[src/rtl/divider_unit.sv]
// Multi-cycle restoring radix-2 divider with signed/unsigned quotient and remainder ops.
// state | meaning:  IDLE accept request | CALC one quotient bit per cycle | FIX sign correction | DONE result held
module divider_unit #(
  parameter int WIDTH = 32
) (
  input  logic             clk,
  input  logic             rst_n,
  input  logic             in_valid,
  output logic             in_ready,
  input  logic [1:0]       op,
  input  logic [WIDTH-1:0] dividend,
  input  logic [WIDTH-1:0] divisor,
  input  logic             flush,
  output logic             out_valid,
  input  logic             out_ready,
  output logic [WIDTH-1:0] result
);

  typedef enum logic [1:0] {IDLE, CALC, FIX, DONE} state_e;

  localparam int CW = (WIDTH > 1) ? $clog2(WIDTH) : 1;
  localparam logic [CW-1:0] LAST_STEP = CW'(WIDTH - 1);
  localparam logic [WIDTH-1:0] MIN_NEG = {1'b1, {(WIDTH-1){1'b0}}};
  localparam logic [WIDTH-1:0] ALL_ONES = '1;

  state_e           state_q, state_d;
  logic [1:0]       op_q, op_d;
  logic             dvd_neg_q, dvd_neg_d;
  logic             dvs_neg_q, dvs_neg_d;
  logic [WIDTH-1:0] dvs_mag_q, dvs_mag_d;
  logic [WIDTH-1:0] rem_q, rem_d;
  logic [WIDTH-1:0] quo_q, quo_d;
  logic [WIDTH-1:0] result_q, result_d;
  logic             out_valid_q, out_valid_d;
  logic [CW-1:0]    cnt_q, cnt_d;

  logic             in_signed, in_dvd_neg, in_dvs_neg;
  logic [WIDTH-1:0] in_dvd_mag, in_dvs_mag;
  logic [WIDTH:0]   shifted, trial;
  logic [WIDTH-1:0] quo_fix, rem_fix;

  // Ready is also masked by reset so every output reads zero while rst_n is low.
  assign in_ready  = (state_q == IDLE) && !flush && rst_n;
  assign out_valid = out_valid_q;
  assign result    = result_q;

  assign in_signed  = ~op[0];
  assign in_dvd_neg = in_signed & dividend[WIDTH-1];
  assign in_dvs_neg = in_signed & divisor[WIDTH-1];
  assign in_dvd_mag = in_dvd_neg ? -dividend : dividend;
  assign in_dvs_mag = in_dvs_neg ? -divisor : divisor;

  // Trial subtraction is one bit wider so a full-range unsigned divisor cannot overflow.
  assign shifted = {rem_q, quo_q[WIDTH-1]};
  assign trial   = shifted - {1'b0, dvs_mag_q};

  assign quo_fix = (~op_q[0] & (dvd_neg_q ^ dvs_neg_q)) ? -quo_q : quo_q;
  assign rem_fix = (~op_q[0] & dvd_neg_q) ? -rem_q : rem_q;

  always_comb begin
    state_d     = state_q;
    op_d        = op_q;
    dvd_neg_d   = dvd_neg_q;
    dvs_neg_d   = dvs_neg_q;
    dvs_mag_d   = dvs_mag_q;
    rem_d       = rem_q;
    quo_d       = quo_q;
    result_d    = result_q;
    out_valid_d = out_valid_q;
    cnt_d       = cnt_q;

    case (state_q)
      IDLE: begin
        if (in_valid && in_ready) begin
          op_d      = op;
          dvd_neg_d = in_dvd_neg;
          dvs_neg_d = in_dvs_neg;
          dvs_mag_d = in_dvs_mag;
          if (divisor == '0) begin
            result_d    = op[1] ? dividend : ALL_ONES;
            out_valid_d = 1'b1;
            state_d     = DONE;
          end else if (in_signed && dividend == MIN_NEG && divisor == ALL_ONES) begin
            result_d    = op[1] ? '0 : MIN_NEG;
            out_valid_d = 1'b1;
            state_d     = DONE;
          end else begin
            rem_d   = '0;
            quo_d   = in_dvd_mag;
            cnt_d   = '0;
            state_d = CALC;
          end
        end
      end
      CALC: begin
        if (!trial[WIDTH]) begin
          rem_d = trial[WIDTH-1:0];
          quo_d = {quo_q[WIDTH-2:0], 1'b1};
        end else begin
          rem_d = shifted[WIDTH-1:0];
          quo_d = {quo_q[WIDTH-2:0], 1'b0};
        end
        cnt_d = cnt_q + 1'b1;
        if (cnt_q == LAST_STEP) state_d = FIX;
      end
      FIX: begin
        result_d    = op_q[1] ? rem_fix : quo_fix;
        out_valid_d = 1'b1;
        state_d     = DONE;
      end
      DONE: begin
        if (out_ready) begin
          result_d    = '0;
          out_valid_d = 1'b0;
          state_d     = IDLE;
        end
      end
      default: state_d = IDLE;
    endcase

    if (flush) begin
      state_d     = IDLE;
      result_d    = '0;
      out_valid_d = 1'b0;
    end
  end

  always_ff @(posedge clk or negedge rst_n) begin
    if (!rst_n) begin
      state_q     <= IDLE;
      op_q        <= '0;
      dvd_neg_q   <= 1'b0;
      dvs_neg_q   <= 1'b0;
      dvs_mag_q   <= '0;
      rem_q       <= '0;
      quo_q       <= '0;
      result_q    <= '0;
      out_valid_q <= 1'b0;
      cnt_q       <= '0;
    end else begin
      state_q     <= state_d;
      op_q        <= op_d;
      dvd_neg_q   <= dvd_neg_d;
      dvs_neg_q   <= dvs_neg_d;
      dvs_mag_q   <= dvs_mag_d;
      rem_q       <= rem_d;
      quo_q       <= quo_d;
      result_q    <= result_d;
      out_valid_q <= out_valid_d;
      cnt_q       <= cnt_d;
    end
  end

endmodule

[config.mk]
export PLATFORM = asap7
export DESIGN_NAME = divider_unit
export DESIGN_NICKNAME = d
export VERILOG_FILES = /design/src/rtl/divider_unit.sv
export SDC_FILE = /design/constraint.sdc
export NUM_CORES = 1
export LEC_CHECK = 0
export ABC_CLOCK_PERIOD_IN_PS = 445
export BUFFER_PORTS_ARGS = -buffer_cell BUFx2_ASAP7_75t_R
export CORE_MARGIN = 1.5
export CORE_UTILIZATION = 45
export CORNER = TC
export DETAILED_ROUTE_END_ITERATION = 10
export PLACE_DENSITY = 0.62
export SYNTH_ARGS = -nofsm -noshare
export SYNTH_HDL_FRONTEND = slang
export SYNTH_SLANG_ARGS = --single-unit
[constraint.sdc]
# times in ps, capacitances in fF
create_clock -name clk -period 445 [get_ports clk]
set_input_delay 44.5 -clock clk [delete_from_list [all_inputs] [get_ports clk]]
set_output_delay 44.5 -clock clk [all_outputs]
set_load 10 [all_outputs]
Yosys cells after proc, flatten, opt, wreduce, memory -nomap -nowiden. Cells that the tools add are included.

Register bits after elaboration: 140. Input bits: 71. Output and inout bits: 34. Word-level logic and storage cells: 90.

$add $sub $neg: 6. Equality and inequality tests: 13. Multiplexer cells: 40. Bitwise operators: 7. Reduce and logical (&&, ||, !) cells: 14.

Operators with widths (count): 32-bit two-way mux (19); 32-bit negation (4); 32-bit one-hot mux with 2 select lines (2); 32-bit one-hot mux with 3 select lines (1); 32-bit == test (second input constant) (2); 33-bit by 32-bit subtractor with 33-bit output (1); 32-bit logical NOT (1); 5-bit two-way mux (3); 2-bit two-way mux (6); 5-bit one-hot mux with 2 select lines (1); 2-bit one-hot mux with 4 select lines (1); 4-bit AND reduction (2); 1-bit two-way mux (6); 3-bit inequality test (second input constant) (2); 5-bit by 1-bit adder with 5-bit output (second input constant) (1); 5-bit == test (second input constant) (1); 1-bit logical AND (5); 1-bit AND (4); 2-bit == test (second input constant) (2); 2-bit inequality test (second input constant) (2); 4-bit by 2-bit inequality test with 1-bit output (second input constant) (1); 4-bit nonzero test (1); 3-bit by 2-bit inequality test with 1-bit output (second input constant) (1); 1-bit one-hot mux with 3 select lines (1); other kinds (9) (10).

Logic depth before layout (Yosys ltp). Gate-level depths: netlist of run 1.

Word-level depth: 8. Mapped depth: 13. Mapped depth without buffers: 11.

Worst setup path after synthesis of run 1. Ideal clock, no wire load.

Path kind: register to register. Start point: register dvs_mag_q[0]. End point: register rem_q[24]. Arrival: 402.6 ps. Data required time: 423.0 ps. Slack: 20.4 ps. Stages on the path, launching flop included: 13. Path through: DFFASRHQNx1 -> INVx1 -> AND2x2 -> FAx1 -> MAJx2 -> OA211x2 -> OR2x2 -> AO211x2 -> AOI211x1 -> NOR2x2 -> BUFx3 -> OR3x1 -> NAND2x1.

Longest elaborated chain between the ends: 3.

RTL lines: start: declaration (RTL line 30) `logic [WIDTH-1:0] dvs_mag_q, dvs_mag_d;`; start signal: assignment (RTL line 145) `dvs_mag_q <= dvs_mag_d;`; 33-bit by 32-bit subtractor with 33-bit output (RTL line 55) `assign trial = shifted - {1'b0, dvs_mag_q};`; 32-bit two-way mux (RTL line 96) `if (!trial[WIDTH]) begin`; 32-bit one-hot mux with 2 select lines (RTL line 72) `case (state_q)`; end signal: assignment (RTL line 146) `rem_q <= rem_d;`; end: declaration (RTL line 31) `logic [WIDTH-1:0] rem_q, rem_d;`.

No other way between the ends. A chain may end at the register's enable or synchronous reset.

Worst setup path in the final report of run 1.
Start point: register dvs_mag_q[0]. End point: register rem_q[18].

The elaborated chain is that of the path after synthesis.

==> metrics.cfg, run 1 <==
[route]
dr_wl_m3_um=2590
ant_nets=0
wl_m4_um=477
vias=15600
wire_per_inst_um=2.69
drt-total-wl_um=5190
drtIter0Drc=425
viasPerCell=8.08
post-route-drc-count=0
firstDrtPassIters=4
m2_length_um=2020

[logic_synthesis]
synthCells=1446
ys_seq_elements=140
synth_seq_area_share=0.277
yosysUniqueCellTypes=45
ys.flop_type=DFFASRHQNx1
syn_area_um2=191
yosys_warnings=1
avgSynthCellArea_um2=0.132
synthArstFlopShare=1.00

[floorplanning]
ios=105
start_util=0.459
dieArea_um2=558
fp.dieH_um=23.6
die_x_um=23.6
design.core.area_um2=417
rows=75

[pwr]
leakage_nw=171
p_seq_frac=0.209
p_comb_frac=0.685
netSwitchingPower_mw=1.53
clockPowerShare=0.106
power_density_nw_per_um2=16000
finalPower_mw=3.53
switching_share=0.432
internal_power_mw=2.01
ir_drop_v=0.00498

[critical_path]
r2r-end=rem_q[18]
path_cells=INVx1, AND2x2, FAx1, MAJx2, OA211x2, OR2x2, AO211x2, AOI211x1, BUFx6f, OR2x6, AND4x1, OR2x2
worstReg2RegStart=dvs_mag_q[0]
critPathArrivalTime_ps=500
worstSetupEndpointType=flop
r2r_cells=12
crit_type=reg -> reg
slowest_stage=DFFASRHQNx1
crit_family=simple AND/OR/NAND/NOR gates
path_buf_inv=2
max_stage_delay_ps=63
r2r_slack_ps=15
cp-start-kind=flop
worstPathRequired_ps=515
cpMostUsedCell=OR2x2
crit_fanout=11

[clock_network]
cts_buffers=17
insertion_delay_ps=92
cts_max_level=4
tritoncts=done
cts_sinks=140
ctsRootBufferMaster=BUFx4
clock_path_buffers=2
clk_pin_slew_ps=16

[layout]
area_growth_pct=15.2
n_antenna_cell=0
nets=1843
drive_above_1_share=0.444
post-route-util=0.529

[place]
gp_congestion=0.602
port_buffers=104
dp_hpwl_um=4020

[sta]
finalHoldViolations=0
tightest_slew_ps=203
fin_skew_ps=7.50
tns_ps=0
relSlewSlack=0.366
report.final.slew_viol_count=0
finalSetupViolCount=0
rsz0062_at_grt=no
max_freq_mhz=2330
min_period_ps=430
timing.final.crit_share=0.966

[global_routing]
grt_pass1_wl_um=7750
grtUsageTotal=0.111
grt_pass1_vias=13700
grt_overflow=0
grt_max_degree=78

[hold_path]
worstHoldStart=divisor[4]
hold_class=in -> reg
hold_path_depth=4
min_to=dvs_mag_q[4]

[run_status]
status=complete, no violations

[job]
cap_violations=0

[per-stage QoR]
| stage | area (um^2) | instances | hold slack, ps | setup slack [ps] |
|---|---|---|---|---|
| final | 220 | 1933 | 7.28 | 15.0 |
| after CTS | 220 | 1926 | 0.0986 | 6.30 |
| after global placement | 210 | 1837 | 48.2 | 15.2 |
| after detailed placement | 210 | 1837 | 48.2 | 10.2 |
| after floorplan | 197 | 1585 | 23.3 | 20.4 |
| after global routing | 220 | 1933 | 0.0153 | 0.883 |
[cell usage after synthesis (13+ instances only)]
master,count,share of area
AO32x1,37,0.023
AO22x1,13,0.0089
AND4x1,30,0.016
BUFx2,72,0.027
AND2x2,99,0.045
AND3x1,70,0.032
AO21x1,127,0.058
OA211x2,31,0.019
AOI21x1,20,0.012
BUFx3,16,0.0073
OR2x2,34,0.016
OAI22x1,31,0.024
OA21x2,112,0.060
OA22x2,16,0.012
XNOR2x2,137,0.11
NOR2x1,24,0.011
OAI21x1,58,0.035
NAND2x1,64,0.029
INVx1,100,0.023
DFFASRHQNx1,140,0.28
XOR2x2,31,0.026
AO221x1,24,0.018
OR3x1,63,0.029
[worst reg2reg max path, delay by kind of cell (launching register included)]
family,cells,stage delay [ps]
simple gates,5,131
compound gates,3,102
fa+ha+maj,2,65
buf+inv,2,51
flops,1,63
[cell usage in the layout, fill, tap and decap left out, types with 64 or more instances in the layout]
cell type / Yosys / final
AND3x1: 70 / 70
AND2x2: 99 / 99
AO21x1: 127 / 127
INVx1: 100 / 100
DFFASRHQNx1: 140 / 140
NAND2x1: 64 / 64
BUFx2: 72 / 169
TIEHIx1: 1 / 140
BUFx3: 16 / 85
XNOR2x2: 137 / 137
OA21x2: 112 / 112
[power by group through the flow]
stage / registers, mW / logic [mW] / clock network [mW]
after floorplan: 0.693 / 2.07 / 0
after global placement: 0.742 / 2.38 / 0
after detailed placement: 0.744 / 2.39 / 0
after CTS: 0.736 / 2.40 / 0.378
after global routing: 0.751 / 2.51 / 0.392
final: 0.739 / 2.42 / 0.374
[logic make-up after synthesis]
kind of cell / Yosys count / synth area share
AO/OA/AOI/OAI: 496 / 0.298
XOR/XNOR: 176 / 0.148
adder cells (fa/ha/maj): 12 / 0.00861
buffers and inverters: 200 / 0.0656
flip-flops: 140 / 0.277
other: 1 / 0.000229
AND/OR/NAND/NOR: 421 / 0.202
[layer usage]
metal  up-vias  track usage
M1        5670            -
M2        8864        0.263
M3         992        0.227
M4          87       0.0263
M5           2       0.0221
M6           0            0
M7           -            0
[cell type report]
| class | instances | area [um^2] |
|---|---|---|
| clock inverter | 7 | 0.612 |
| fill | 2282 | 196 |
| tap | 150 | 4.37 |
| clock buffer | 24 | 4.53 |
| timing repair buffer | 265 | 21.5 |
| sequential | 140 | 53.1 |
| multi-input combinational | 1105 | 126 |
| inverter | 102 | 4.49 |
| tie | 140 | 6.12 |
[how the worst max path moves through the flow]
stage / depth (start not counted) / end / from
3_5_place_dp: 12 / rem_q[4] / dvs_mag_q[0]
6_report: 12 / rem_q[18] / dvs_mag_q[0]
4_1_cts: 12 / rem_q[18] / dvs_mag_q[0]
5_1_grt: 12 / rem_q[4] / dvs_mag_q[0]
3_3_place_gp: 12 / rem_q[3] / dvs_mag_q[0]
2_1_floorplan: 12 / rem_q[24] / dvs_mag_q[0]
[registers in the layout, indices dropped and copies added (netlist names)]
register,cells
result,32
op_q,2
dvs_neg_q,1
dvs_mag_q,32
dvd_neg_q,1
out_valid,1
cnt_q,5
state_q,2
quo_q,32
rem_q,32
[repair_timing]
item / CTS / global route
setup endpoints to repair: 0 / 22
setup buffers: 0 / 1
hold buffers: 58 / 6
endpoints found under the hold margin: 133 / 9
resized for setup: 0 / 1
(Power assumes the default switching activity.)
==> inputs of run 2 (changes only) <==
CORE_UTILIZATION = 34   (was 45)
PLACE_DENSITY = 0.5   (was 0.62)
==> run 2 against run 1 <==
Critical endpoint is now rem_q[27]. Cell count is 1.2% lower. Utilization is 13 points lower. Wire length is 6.0% higher. Fmax is 0.49% lower. The flow now finishes with violations (slew limit). Sequential cell count stayed put. Count of clock-buffer cells in the layout is 1 lower. Clock skew is 0.15 ps higher. Sequential power hardly changed. Sequential share of layout area is 0.064 points higher. Largest power group unchanged.
==> metrics.cfg, run 2 (synthesis results as in run 1) <==
[pwr]
p_seq_frac=0.201
finalPower_mw=3.68
switching_share=0.427
ir_drop_v=0.00481
clockPowerShare=0.138
p_comb_frac=0.661
leakage_nw=172
netSwitchingPower_mw=1.57
power_density_nw_per_um2=16700
internal_power_mw=2.11

[global_routing]
grt_pass1_vias=13400
grt_max_degree=123
grt_pass1_wl_um=7990
grtUsageTotal=0.0919
grt_overflow=0

[critical_path]
r2r-end=rem_q[27]
r2r_cells=12
crit_fanout=7
worstReg2RegStart=dvs_mag_q[0]
crit_type=reg -> reg
cp-start-kind=flop
worstSetupEndpointType=flop
r2r_slack_ps=13
worstPathRequired_ps=506
critPathArrivalTime_ps=494

[sta]
tns_ps=0
finalHoldViolations=0
timing.final.crit_share=0.971
tightest_slew_ps=348
fin_skew_ps=7.65
relSlewSlack=-0.0877
report.final.slew_viol_count=44
finalSetupViolCount=0
min_period_ps=432
max_freq_mhz=2310

[run_status]
status=finished with violations
violations=slew limit

[floorplanning]
start_util=0.344
die_x_um=26.7
fp.dieH_um=26.7
dieArea_um2=714
ios=105
design.core.area_um2=556
rows=87

[layout]
layout.cells.most_common_list=140 x DFFASRHQNx1, 140 x TIEHIx1, 137 x XNOR2x2
n_antenna_cell=0
fin_cells=1910
fillers=2828
post-route-util=0.395
drive_above_1_share=0.429
area_growth_pct=14.9
nets=1795

[route]
drtIter0Drc=333
post-route-drc-count=0
vias=15400
drt-total-wl_um=5500
m2_length_um=2290
ant_nets=0
dr_wl_m3_um=2680
viasPerCell=8.07
wl_m4_um=460
firstDrtPassIters=4
wire_per_inst_um=2.88

[hold_path]
hold_class=in -> async

[clock_network]
cts_sinks=140
insertion_delay_ps=84
cts_buffers=17
tritoncts=done
cts_max_level=4
clk_pin_slew_ps=13
clock_path_buffers=2
ctsRootBufferMaster=BUFx8

[place]
dp_hpwl_um=4320
port_buffers=104
gp_congestion=0.589
placed_cells=1868

[job]
cap_violations=0

-- run 2: cell types whose count changed in the layout (fill, tap and decap cells not counted), moves of 4 or more --
cell and change:
BUFx2 -58, BUFx10 -16, BUFx16f +16, BUFx3 +11
BUFx6f -4
-- run 2: area by class of cell --
cell class | instances | area, um^2 | area share
Tie cell | 140 | 6.12 | 0.0279
Clock inverter | 9 | 0.889 | 0.00405
Tap cell | 174 | 5.07 | 0.0231
Inverter | 102 | 4.49 | 0.0204
Clock buffer | 23 | 6.47 | 0.0295
Multi-Input combinational cell | 1105 | 126 | 0.572
Sequential cell | 140 | 53.1 | 0.242
Timing Repair Buffer | 217 | 18.0 | 0.0818
-- run 2: how the worst max path moves through the flow --
stage	startpoint	end	cells past startpoint
detailed placement	dvs_mag_q[0]	rem_q[3]	12
finish	dvs_mag_q[0]	rem_q[27]	12
global placement	dvs_mag_q[0]	rem_q[4]	12
floorplan	dvs_mag_q[0]	rem_q[24]	12
CTS	dvs_mag_q[0]	rem_q[3]	12
global route	dvs_mag_q[0]	rem_q[27]	12
-- run 2: metal layers --
metal / up-vias / track usage / part of all wire
M1: 5574 / - / -
M2: 8895 / 0.224 / 0.42
M3: 865 / 0.183 / 0.49
M4: 72 / 0.0253 / 0.084
M5: 0 / 0.0152 / 0.014
M6: 0 / 0 / 0
M7: - / 0 / 0
-- run 2: power by group through the flow --
stage | sequential, mW | clock, mW | combinational (mW)
floorplan | 0.693 | 0 | 2.07
global placement | 0.744 | 0 | 2.40
detailed placement | 0.745 | 0 | 2.41
CTS | 0.738 | 0.514 | 2.42
global route | 0.753 | 0.530 | 2.53
finish | 0.740 | 0.508 | 2.43
-- run 2: critical path, stage by stage (launching register included) --
cell         delay [ps]
DFFASRHQNx1          61
INVx1                17
AND2x2               24
FAx1                 25
MAJx2                39
OA211x2              34
OR2x2                27
AO211x2              29
AOI211x1             38
BUFx3                37
OR2x6                29
AND4x1               29
AO21x1               19
-- run 2: repair_timing --
item,CTS,global route
resized for setup,0,1
endpoints found under the setup margin,0,13
hold buffers,7,0
endpoints found under the hold margin,27,0
setup buffers,0,2
-- run 2: per-stage QoR --
stage / instance area (um^2) / hold slack, ps / setup WS [ps]
3_5_place_dp: 212 / 56.3 / 9.81
2_1_floorplan: 197 / 23.3 / 20.4
5_1_grt: 220 / 0.321 / -2.68
3_3_place_gp: 212 / 56.9 / 11.9
4_1_cts: 219 / 0.186 / 6.17
6_report: 220 / 4.46 / 12.9
==> inputs of run 3 (changes only) <==
PLACE_DENSITY = 0.55   (was 0.5)
==> run 3 against run 2 <==
The flow now finishes without violations. Die area is the same. Clock skew shrank 0.60 ps. Setup slack gained 0.69 ps. Final area shrank 0.74%. Global-route usage is essentially flat. First-iteration DRC count grew 18%.
==> metrics.cfg, run 3 (synthesis results as in run 1) <==
[route]
wire_per_inst_um=2.89
drtIter0Drc=393
viasPerCell=8.17
firstDrtPassIters=4
vias=15400
post-route-drc-count=0
ant_nets=0
drt-total-wl_um=5460

[sta]
tightest_slew_ps=195
min_period_ps=431
finalHoldViolations=0
timing.final.crit_share=0.969
report.final.slew_viol_count=0
fin_skew_ps=7.05
tns_ps=0
rsz0062_at_grt=no
max_freq_mhz=2320
finalSetupViolCount=0
relSlewSlack=0.391

[job]
cap_violations=0

[critical_path]
worstReg2RegStart=dvs_mag_q[0]
crit_type=reg -> reg
r2r_slack_ps=14
crit_family=compound AO/OA/AOI/OAI gates
max_stage_delay_ps=65
crit_fanout=14
r2r_cells=12
critPathArrivalTime_ps=492
r2r-end=rem_q[27]
worstPathRequired_ps=505
path_cells=INVx2, AND2x2, FAx1, MAJx2, OA211x2, OR2x2, AO211x2, AOI211x1, BUFx6f, OR2x6, AND4x1, AO21x1
cp-start-kind=flop
slowest_stage=DFFASRHQNx1
worstSetupEndpointType=flop
path_buf_inv=2

[floorplanning]
start_util=0.344
ios=105
design.core.area_um2=556
die_x_um=26.7
rows=87
fp.dieH_um=26.7
dieArea_um2=714

[pwr]
power_density_nw_per_um2=16700
ir_drop_v=0.00503
leakage_nw=169

[place]
dpl-instance-area_um2=210
gp_congestion=0.590
port_buffers=104
dp_hpwl_um=4260

[global_routing]
grt_pass1_wl_um=7990
grt_overflow=0
grt_pass1_vias=13500
grtUsageTotal=0.0914
grt_max_degree=81

[layout]
fillers=2745
layout.cells.most_common_list=140 x DFFASRHQNx1, 140 x TIEHIx1, 137 x XNOR2x2
design_area_um2=218
area_growth_pct=14.0
drive_above_1_share=0.423
n_antenna_cell=0
nets=1776

[hold_path]
min_to=dvs_mag_q[6]
hold_class=in -> reg
worstHoldStart=divisor[6]
hold_path_depth=4

[clock_network]
post_cts.repair.setup_buffers=0
clk_pin_slew_ps=12
cts_sinks=140
cts_buffers=17
clock_path_buffers=2
insertion_delay_ps=84
tritoncts=done
ctsRootBufferMaster=BUFx8
cts_max_level=4

[run_status]
status=complete, no violations

## run 3: worst max-delay path by stage
stage | from | to | cells past startpoint
after global routing | dvs_mag_q[0] | rem_q[27] | 12
after detailed placement | dvs_mag_q[0] | rem_q[4] | 12
final | dvs_mag_q[0] | rem_q[27] | 12
after floorplan | dvs_mag_q[0] | rem_q[24] | 12
after CTS | dvs_mag_q[0] | rem_q[4] | 12
after global placement | dvs_mag_q[0] | rem_q[4] | 12
## run 3: worst register-to-register path: stages, from the launching register on
cell	delay, ps
DFFASRHQNx1	65
INVx2	16
AND2x2	24
FAx1	25
MAJx2	39
OA211x2	35
OR2x2	29
AO211x2	30
AOI211x1	31
BUFx6f	34
OR2x6	31
AND4x1	31
AO21x1	19
## run 3: stage by stage
step / util / hold WS, ps / setup slack (ps) / std cells / power (mW)
after global routing: 0.393 / 3.39 / 0.410 / 1891 / 3.77
after CTS: 0.392 / 0.879 / 10.6 / 1891 / 3.64
after detailed placement: 0.379 / 57.5 / 13.3 / 1854 / 3.13
after global placement: 0.379 / 57.6 / 16.5 / 1854 / 3.12
after floorplan: - / 23.3 / 20.4 / 1585 / 2.76
final: 0.393 / 6.25 / 13.6 / 1891 / 3.64
## run 3: cell type report
type	count	area, um^2	area share
well taps	174	5.07	0.0233
inverters	102	4.51	0.0207
clock buffers	29	7.12	0.0326
multi-input cells	1105	126	0.576
repair buffers	198	16.3	0.0749
clock inverters	3	0.219	0.00100
tie cells	140	6.12	0.0281
flip-flops and latches	140	53.1	0.243
## run 3: timing repair
action                                  4_1_cts  5_1_grt
hold buffers                                  5        0
gates resized for setup                       0        2
hold endpoints to repair                     17        0
endpoints found under the setup margin        0        6
## run 3: per-layer routing
metal	track usage	wire, um
M2	0.223	2230
M4	0.0243	525
M5	0.0185	113
M7	0	0
M3	0.180	2590
M6	0	0
## run 3: where the power goes
group          leakage, nW  switching [mW]  internal (mW)
sequential            23.0           0.206          0.544
clock                 11.1           0.173          0.332
combinational          135            1.17           1.22
